$ cat config.mk
export PLATFORM = ihp-sg13g2
export DESIGN_NAME = mux_rr_reg
export DESIGN_NICKNAME = d
export VERILOG_FILES = /design/src/rtl/mux_rr_reg.sv
export SDC_FILE = /design/constraint.sdc
export NUM_CORES = 1
export LEC_CHECK = 0
export BUFFER_PORTS_ARGS = -buffer_cell sg13g2_buf_4
export CAP_MARGIN = 40
export CORE_MARGIN = 35
export CORE_UTILIZATION = 45
export CTS_BUF_LIST = sg13g2_buf_16
export DETAILED_ROUTE_END_ITERATION = 16
export PLACE_DENSITY = 0.75
export SYNTH_ARGS = -nofsm -noshare
export SYNTH_HDL_FRONTEND = slang
export SYNTH_SLANG_ARGS = --single-unit
$ cat constraint.sdc
create_clock -name CLK -period 3.45 [get_ports CLK]
set_input_delay 1.035 -clock CLK [delete_from_list [all_inputs] [get_ports CLK]]
set_output_delay 1.035 -clock CLK [all_outputs]
set_load 0.03 [all_outputs]
$ cat src/rtl/mux_rr_reg.sv
// mux_rr_reg: N-channel registered mux with fixed-select or round-robin arbitration and valid/ready handshakes
module mux_rr_reg #(
  parameter int W = 8,
  parameter int N = 4,
  parameter int SELW = $clog2(N)
) (
  input  logic            CLK,
  input  logic            RST_N,
  input  logic            RR_EN,
  input  logic [SELW-1:0] S,
  input  logic [N*W-1:0]  D_IN,
  input  logic [N-1:0]    V_IN,
  output logic [N-1:0]    RDY_IN,
  output logic [W-1:0]    F,
  output logic            F_V,
  input  logic            F_RDY,
  output logic [SELW-1:0] GNT
);
  localparam logic [SELW:0] NL = N[SELW:0];
  logic [SELW-1:0] last, c, c_rr;
  logic found, cand_ok, load_ok, v_sel, xfer;
  logic [W-1:0] d_sel;
  assign load_ok = !F_V || F_RDY;
  always_comb begin
    found = 1'b0;
    c_rr = '0;
    for (int k = 1; k <= N; k++) begin
      int j;
      j = int'(last) + k;
      j = (j >= N) ? j - N : j;
      if (!found && V_IN[j]) begin
        found = 1'b1;
        c_rr = SELW'(j);
      end
    end
  end
  assign c = RR_EN ? c_rr : S;
  assign cand_ok = RR_EN ? found : ({1'b0, S} < NL);
  always_comb begin
    d_sel = '0;
    v_sel = 1'b0;
    RDY_IN = '0;
    for (int i = 0; i < N; i++) begin
      if (SELW'(i) == c) begin
        d_sel = D_IN[i*W +: W];
        v_sel = V_IN[i];
        RDY_IN[i] = cand_ok && load_ok && RST_N;
      end
    end
  end
  assign xfer = cand_ok && load_ok && v_sel && RST_N;
  // a simultaneous drain and load keeps F_V high, giving one word per cycle
  always_ff @(posedge CLK) begin
    if (!RST_N) begin
      F <= '0;
      F_V <= 1'b0;
      GNT <= '0;
      last <= SELW'(N - 1);
    end else if (xfer) begin
      F <= d_sel;
      F_V <= 1'b1;
      GNT <= c;
      last <= c;
    end else if (F_RDY) begin
      F_V <= 1'b0;
    end
  end
endmodule
==> metrics, run 1 <==
outcome=complete, no violations; Leakage=111.1 nW; Layout area overhead=44.86%; worst skew pair latency=0.12 ns; vias after detailed routing=between 1,000 and 1,500; Worst setup EP type=output port; Syn. warnings=1; fraction of the yosys area taken by sequential cells=30.05%; complex-gate fraction of the synthesized area=about 10%; hpwl dp=5328 um; post-synthesis simple-gate area fraction=about 17%; Metal4 wire len=between 50 and 60 um; clock share of power=about 28%; largest fanout on the critical path=7; register-to-register setup slack=between 1 and 1.5 ns; sequential group share of total power=about two fifths; Final Skew=~0.00054 ns; Final Max Tran Viols=0; GPL Wtd Cong=~0.55; final hold vios=0; vias in the first global route=between 1,000 and 1,500; multi-input combinational cell area=approximately 1300 um2; CTS tree=built; pre-CTS setup slack=roughly 0.29 ns; Final ANT Viol Nets=0; multiplexer area fraction after synthesis=between 30% and 40%; XOR/XNOR Fraction of Synth Area=0%; Pwr Density=204.3 nW/um2; setup TNS=0 ns; NetSw=0.0001446 W; synthesized cell area=~2100 um2; Worst-path clk slew=around 0.020 ns; Final setup viols=0; Worst EP required=2.41 ns; placed cell count=between 150 and 200; DRT iter0 DRCs=between 100 and 150; die width=138.6 um; Synth cell types=27; crit-path max cell delay=roughly 0.22 ns; area of the core=4380 um2; drt total wl=5980 um; RSZ-0062 raised after global routing=no; I/O pin cnt=57; CTS H-tree depth=1; CTS Hold Buffers Added=0; largest family of logic cells by synthesized area=multiplexers; ratio of cells with drive above 1 in the final layout=a little under a third; crit path cell chain=buf_4, buf_1, nor2_1, o21ai_1, a21o_1, and2_1, nor2b_1, nor2b_1, buf_4; num rows=17; IO Port Bufs=56; Yosys reg bits=13; CP startpoint kind=input port; Comb pwr share=around a third; DRC errors left=0; CTS Buf Count=3; type of the worst setup path=in -> out; Pre-antenna DRT Iters=4; Routed wire per std cell=slightly above 30 um; worst slew pin tran=0.2517 ns; GRT Total Usage=~4.2%; CP max stage cell=nor2b_1; commonest non-fill, non-tap cell in the layout=buf_4; vias per cell=5.406; most frequent cells in the layout=buf_4, mux2_1, dfrbpq_1, tiehi, and2_1; Mapped Cells=about 120; die area=just under 20,000 um2; wire length on Metal2=~3400 um; root buffer cell=buf_16; Internal=slightly below 0.0005 W; initial core utilization=around half; first-pass GRT wire length=9028 um; Max-Slew Margin vs Limit=approximately nine tenths; Hold Path Class=reg -> reg; # Taps=0; max-fanout violation count=0; Die Y=~140 um; worst setup margin=~0.27 ns; largest net degree at the start of global routing=9; crit path DAT=between 2 and 2.5 ns; Max Freq=314.5 MHz; Period Utilization, post-route=92.17%; switch share=between 20% and 30%; register area=between 600 and 700 um2; Fillers=204; initial antenna violation count=0; Final min period=~3.2 ns; worst ir drop on vdd=1055 uV; grt ovf=0; maxcap violations=0; total power=0.0006271 W; clock sink count=13; syn_area_per_cell=around 17 um2; Longest Clk Path Bufs=2; post-route insts no fill=between 150 and 200; Antenna Diode Count=0; CTS resizes=0; # Post-CTS Setup Buffers=0; WL Metal3=2517 um; Core Util, Final=about 70%; nets=between 200 and 250
state kept, by name, summed over array words and instances, names as in the netlist:
| name | cells |
|---|---|
| GNT | 2 |
| F_V | 1 |
| F | 8 |
| last | 2 |
final timing paths:
path	startpoint	endpoint	depth (start not counted)
worst max-delay path	V_IN[2]	RDY_IN[0]	9
worst min-delay path	F_V	F_V	2
worst max register to register	last[1]	F[1]	10
worst min register to register	F_V	F_V	2
final cells by class:
| class | instances | area share, % |
|---|---|---|
| flip-flops and latches | 13 | 20.74 |
| repair buffers | 67 | 29.08 |
| inverters | 4 | 0.7092 |
| clock buffers | 3 | 4.433 |
| multi-input cells | 96 | 41.78 |
| clock inverters | 1 | 0.1773 |
| tie cells | 13 | 3.073 |
metal layers:
layer	share of wire [%]	global-route usage, %
Metal5	0.35	0
Metal4	0.89	0
Metal3	42	6.536
Metal2	57	10.72
stage by stage:
stage	hold slack, ns	cell area (um2)
2_1_floorplan	0.3778	2206
3_3_place_gp	0.3078	2928
3_5_place_dp	0.3231	2928
4_1_cts	0.3304	3070
5_1_grt	0.3460	3070
6_report	0.3272	3070
synthesized netlist by cell type:
| library cell | instances | area, um2 |
|---|---|---|
| or4_1 | 1 | 14.52 |
| a22oi_1 | 4 | 43.39 |
| mux4_1 | 1 | 38.10 |
| nand3b_1 | 1 | 12.70 |
| mux2_1 | 37 | 671.3 |
| dfrbpq_1 | 13 | 636.9 |
| buf_4 | 2 | 29.03 |
| nor2b_1 | 4 | 36.29 |
| inv_1 | 4 | 21.77 |
| nor2b_2 | 1 | 12.70 |
| nor3_1 | 1 | 9.072 |
| a21o_1 | 4 | 50.80 |
| a21oi_2 | 2 | 29.03 |
| buf_8 | 5 | 117.9 |
| nand2_1 | 1 | 7.258 |
| buf_2 | 1 | 9.072 |
| nor2_1 | 5 | 36.29 |
| and3_1 | 2 | 25.40 |
| and2_1 | 13 | 117.9 |
| buf_1 | 2 | 14.52 |
| nand3_1 | 1 | 9.072 |
| tiehi | 1 | 7.258 |
| or2_1 | 2 | 18.14 |
| a21oi_1 | 5 | 45.36 |
| o21ai_1 | 4 | 36.29 |
| nand2b_1 | 6 | 54.43 |
| a221oi_1 | 1 | 14.52 |
worst max-delay path, delay by kind of cell:
kind	cells	cell delay, ns
simple gates	4	0.54
compound gates	2	0.24
buf+inv	3	0.33
kinds of logic (layout without fill, tap and decap cells):
group	count (synthesis)	after routing
muxes	38	38
and+or+nand+nor	38	38
AOI/OAI and AO/OA	20	20
buffers and inverters	14	75
DFF	13	13
other	1	13
power groups by stage:
stage / Combinational, W / Sequential [W] / Clock, W
detailed placement: 0.000211 / 0.000247 / 0
CTS: 0.000212 / 0.000246 / 0.000175
finish: 0.000209 / 0.000245 / 0.000173
global placement: 0.000208 / 0.000246 / 0
global route: 0.000225 / 0.000248 / 0.000179
floorplan: 0.000124 / 0.000266 / 0
(Power assumes the default switching activity.)
==> inputs of run 2 (changes only) <==
Settings changed: CELL_PAD_IN_SITES_DETAIL_PLACEMENT set to 2, CELL_PAD_IN_SITES_GLOBAL_PLACEMENT set to 2, CORE_UTILIZATION 45 to 33, PLACE_DENSITY 0.75 to not set, PLACE_DENSITY_LB_ADDON set to 0.1.
==> run 2 against run 1 <==
Setup slack better by 0.024 ns. Hold slack worse by 0.010 ns. Clock power hardly changed. Combinational power hardly changed. Sequential power hardly changed. Global-route usage is 0.19 points lower. Count of clock-buffer cells in the layout stayed put. First-iteration DRC count is 72% lower. Via count is 4.8% higher.
==> metrics, run 2 (synthesis results as in run 1) <==
Final Skew=0.0009139 ns; # Taps=0; Antenna Diode Count=0; setup TNS=0 ns; crit path DAT=between 2 and 2.5 ns; nets=between 200 and 250; Layout area overhead=44.86%; initial antenna violation count=0; initial core utilization=35.18%; first-pass GRT wire length=roughly 10000 um; GRT Total Usage=between 4 and 5%; drt total wl=around 6700 um; Setup crit start=V_IN[1]; register-to-register setup slack=between 1 and 1.5 ns; Leakage=about 200 nW; clock sink count=13; Final ANT Viol Nets=0; final hold vios=0; crit-path max cell delay=between 0.2 and 0.25 ns; die area=22,540 um2; max-fanout violation count=0; CTS tree=built; outcome=complete, no violations; CTS resizes=0; Hold Path Class=reg -> reg; die width=between 150 and 200 um; DRT iter0 DRCs=37; RR Endpoint=last[1]; num rows=20; WHS Path Cells=2; Max Freq=around 320 MHz; largest net degree at the start of global routing=9; Final min period=approximately 3.2 ns; Design Area, Final=around 3100 um2; vias after detailed routing=~1,100; top flop regs=F x8, GNT x2, last x2; Routed wire per std cell=approximately 34 um; placed instance area=2928 um2; Worst-path clk slew=~0.020 ns; Final setup viols=0; hold-critical path endpoint=F_V; Period Utilization, post-route=about 90%; Pwr Density=just over 200 nW/um2; GR peak layer=Metal2; ratio of cells with drive above 1 in the final layout=a little under a third; root buffer cell=buf_16; vias per cell=between 5 and 6; Longest Clk Path Bufs=2; hold path start=F_V; worst slew pin tran=~0.25 ns; Metal3 usage in global routing=about 5.8%; I/O pin cnt=57; Max-Slew Margin vs Limit=around nine tenths; maxcap violations=0; CTS H-tree depth=1; vias in the first global route=1,280; # Post-CTS Setup Buffers=0; Biggest register=F; commonest non-fill, non-tap cell in the layout=buf_4; worst reg2reg startpoint=last[1]; grt ovf=0; Final Max Tran Viols=0; Pre-antenna DRT Iters=4; Worst EP required=approximately 2.4 ns; Worst setup EP type=output port; hpwl dp=approximately 5900 um; CTS Hold Buffers Added=0; total power=between 0.0006 and 0.0007 W; crit path cell chain=buf_4, mux2_1, a221oi_1, a22oi_1, buf_1, nand3_1, nor2_1, buf_4; CTS Buf Count=3; Die Y=roughly 150 um; largest fanout on the critical path=6; RSZ-0062 raised after global routing=no; CP startpoint kind=input port; type of the worst setup path=in -> out; GRT Metal2 Usage=between 10 and 15%; worst skew pair latency=roughly 0.12 ns; CP max stage cell=a22oi_1; IO Port Bufs=56; number of flip-flops in the largest register=8; area of the core=between 6000 and 7000 um2; DRC errors left=0; reg2reg path depth=10; GPL Wtd Cong=approximately 0.54; worst ir drop on vdd=about 1700 uV; cell mode on critical path=buf_4; most frequent cells in the layout=buf_4, mux2_1, dfrbpq_1, tiehi, and2_1; Metal4 Use GR=0%
[run 2: cell counts in the layout (fill, tap and decap cells not counted)]
Identical to the previous run, type by type.
[run 2: report_power, final]
part / total (W) / switching [W] / internal (W)
clock: 0.000172 / 0.0000448 / 0.000127
combinational: 0.000212 / 0.0000943 / 0.000118
sequential: 0.000246 / 0.00000883 / 0.000237
[run 2: worst max path at each step]
stage	endpoint	slack (ns)	cells after the start
2_1_floorplan	RDY_IN[3]	0.45	7
3_3_place_gp	RDY_IN[1]	0.37	8
3_5_place_dp	RDY_IN[1]	0.33	8
4_1_cts	RDY_IN[1]	0.26	8
5_1_grt	RDY_IN[1]	0.17	8
6_report	RDY_IN[1]	0.29	8
[run 2: metrics by stage]
stage	hold WS [ns]	std cells	setup slack (ns)	util, %
floorplan	0.3778	136	0.4461	-
global placement	0.3052	193	0.3687	48.61
detailed placement	0.3147	193	0.3256	48.61
CTS	0.3199	197	0.2579	50.96
global route	0.3442	197	0.1685	50.96
finish	0.3167	197	0.2941	50.96
[run 2: worst max-delay path, delay by kind of cell]
family	cells	cell delay (ns)
buffers and inverters	3	0.45
AND/OR/NAND/NOR	2	0.23
multiplexers	1	0.11
AO/OA/AOI/OAI	2	0.30
[run 2: area by class of cell]
class,instances,area [um2]
clock inverter,1,5.443
inverter,4,21.77
multi-input combinational,96,1283
fill,390,2954
timing repair buffer,67,892.7
sequential,13,636.9
clock buffer,3,136.1
tie,13,94.35
[run 2: metal layers]
layer | wire [um] | vias up
Metal2 | 3793 | 515
Metal4 | 170 | 0
Metal1 | - | 580
Metal3 | 2729 | 21
Metal5 | 0 | -
==> inputs of run 3 (changes only) <==
Settings changed: CELL_PAD_IN_SITES_DETAIL_PLACEMENT 2 to 0, CELL_PAD_IN_SITES_GLOBAL_PLACEMENT 2 to 1, CORE_UTILIZATION 33 to 41, RECOVER_POWER set to 100.
==> run 3 against run 2 <==
Routed wire length down 11%. Cell count did not move. Clock power about the same. Die area decreased by 11%. First-iteration DRC count grew 41%. Critical path type unchanged. Largest cell class unchanged.
==> metrics, run 3 (synthesis results as in run 1) <==
CTS Hold Buffers Added=0; hold path start=F_V; NetSw=approximately 0.00014 W; CTS resizes=0; placed instance area=roughly 3000 um2; pre-CTS setup slack=0.3192 ns; hpwl dp=between 5000 and 6000 um; CTS H-tree depth=1; Layout area overhead=39.21%; Internal=0.0004662 W; Final ANT Viol Nets=0; Routed wire per std cell=approximately 30 um; Final min period=roughly 3.2 ns; Design Area, Final=2950 um2; DRC errors left=0; Pre-antenna DRT Iters=4; worst ir drop on vdd=2473 uV; # Taps=0; largest net degree at the start of global routing=9; Comb pwr share=a little under a third; # Post-CTS Setup Buffers=0; vias per cell=between 5 and 6; Metal4 wire len=1 um; type of the worst setup path=in -> out; I/O pin cnt=57; drt total wl=approximately 6000 um; top flop regs=F x8, GNT x2, last x2; switch share=a little under a quarter; grt ovf=0; Pwr Density=between 200 and 250 nW/um2; largest fanout on the critical path=6; RSZ-0062 raised after global routing=no; setup TNS=0 ns; RR Endpoint=last[1]; GPL Wtd Cong=0.5323; commonest non-fill, non-tap cell in the layout=buf_4; reg2reg path depth=10; nets=240; Biggest register=F; clock share of power=28.2%; most frequent cells in the layout=buf_4, mux2_1, buf_1; Die Y=approximately 140 um; clock sink count=13; WL Metal3=2616 um; die width=around 140 um; worst setup margin=around 0.25 ns; final hold vios=0; crit path DAT=between 2 and 2.5 ns; Antenna Diode Count=0; CP startpoint kind=input port; number of flip-flops in the largest register=8; vias after detailed routing=1,043; IO Port Bufs=between 50 and 60; Hold Path Class=reg -> reg; Worst EP required=roughly 2.4 ns; die area=~20,000 um2; DRT iter0 DRCs=52; Worst setup EP type=output port; CTS Buf Count=3; first-pass GRT wire length=8524 um; initial antenna violation count=0; num rows=18; Leakage=139.5 nW; wire length on Metal2=approximately 3300 um; sequential group share of total power=roughly 41%; Final Skew=~0.00044 ns; register-to-register setup slack=~1.1 ns; worst reg2reg startpoint=last[1]; initial core utilization=between 40% and 50%; maxcap violations=0; WHS Path Cells=2; GRT Total Usage=just under 4%; Setup crit start=V_IN[3]; Max-Slew Margin vs Limit=82.77%; ratio of cells with drive above 1 in the final layout=a little under a quarter; Max Freq=between 300 and 400 MHz; worst skew pair latency=about 0.12 ns; max-fanout violation count=0; Final setup viols=0; CTS tree=built; vias in the first global route=1,116; Longest Clk Path Bufs=2; outcome=complete, no violations; Final Max Tran Viols=0; worst slew pin tran=0.4321 ns; area of the core=~5000 um2; hold-critical path endpoint=F_V; Period Utilization, post-route=approximately 93%; Worst-path clk slew=roughly 0.020 ns; root buffer cell=buf_16
-- run 3: cell count changes in the layout (fill, tap and decap cells not counted) --
cell	delta
a21oi_1	+2
buf_1	+15
a21oi_2	-2
buf_4	-15
-- run 3: through the flow --
| step | total power (W) | std cells | hold slack, ns | utilization (%) |
|---|---|---|---|---|
| final | 0.0006071 | 197 | 0.3172 | 60.63 |
| after global routing | 0.0006316 | 197 | 0.3587 | 60.63 |
| after floorplan | 0.0003894 | 136 | 0.3778 | - |
| after CTS | 0.0006312 | 197 | 0.3344 | 63.09 |
| after global placement | 0.0004534 | 193 | 0.3215 | 60.18 |
| after detailed placement | 0.0004575 | 193 | 0.3097 | 60.18 |
-- run 3: worst max path at each step --
stage | endpoint | slack (ns) | cells after the start
finish | RDY_IN[2] | 0.25 | 8
global route | last[1] | 0.12 | 11
CTS | RDY_IN[0] | 0.31 | 9
detailed placement | RDY_IN[0] | 0.32 | 9
global placement | RDY_IN[0] | 0.39 | 9
floorplan | RDY_IN[3] | 0.45 | 7
-- run 3: critical path: stages --
cell	delay, ns
buf_1	0.11
buf_1	0.14
nor2b_1	0.15
a22oi_1	0.12
or2_1	0.12
a21oi_1	0.19
and2_1	0.13
buf_1	0.15
-- run 3: power by group through the flow --
| stage | Sequential, W | Combinational (W) | Clock [W] |
|---|---|---|---|
| finish | 0.000247 | 0.000190 | 0.000171 |
| global route | 0.000249 | 0.000204 | 0.000179 |
| CTS | 0.000248 | 0.000209 | 0.000174 |
| detailed placement | 0.000250 | 0.000208 | 0 |
| global placement | 0.000248 | 0.000205 | 0 |
| floorplan | 0.000266 | 0.000124 | 0 |
-- run 3: layout make-up --
type | instances | area, um2
inverter | 4 | 21.77
clock inverter | 1 | 5.443
multi-input combinational | 96 | 1272
sequential | 13 | 636.9
fill | 284 | 1916
tie | 13 | 94.35
timing repair buffer | 67 | 783.8
clock buffer | 3 | 136.1
-- run 3: metal layers --
metal   up-vias  GRT usage (%)  part of all wire, %
Metal3        2          6.337                   44
Metal2      461          9.829                   56
Metal5        -              0                    0
Metal4        0              0                0.017
Metal1      580              -                    -
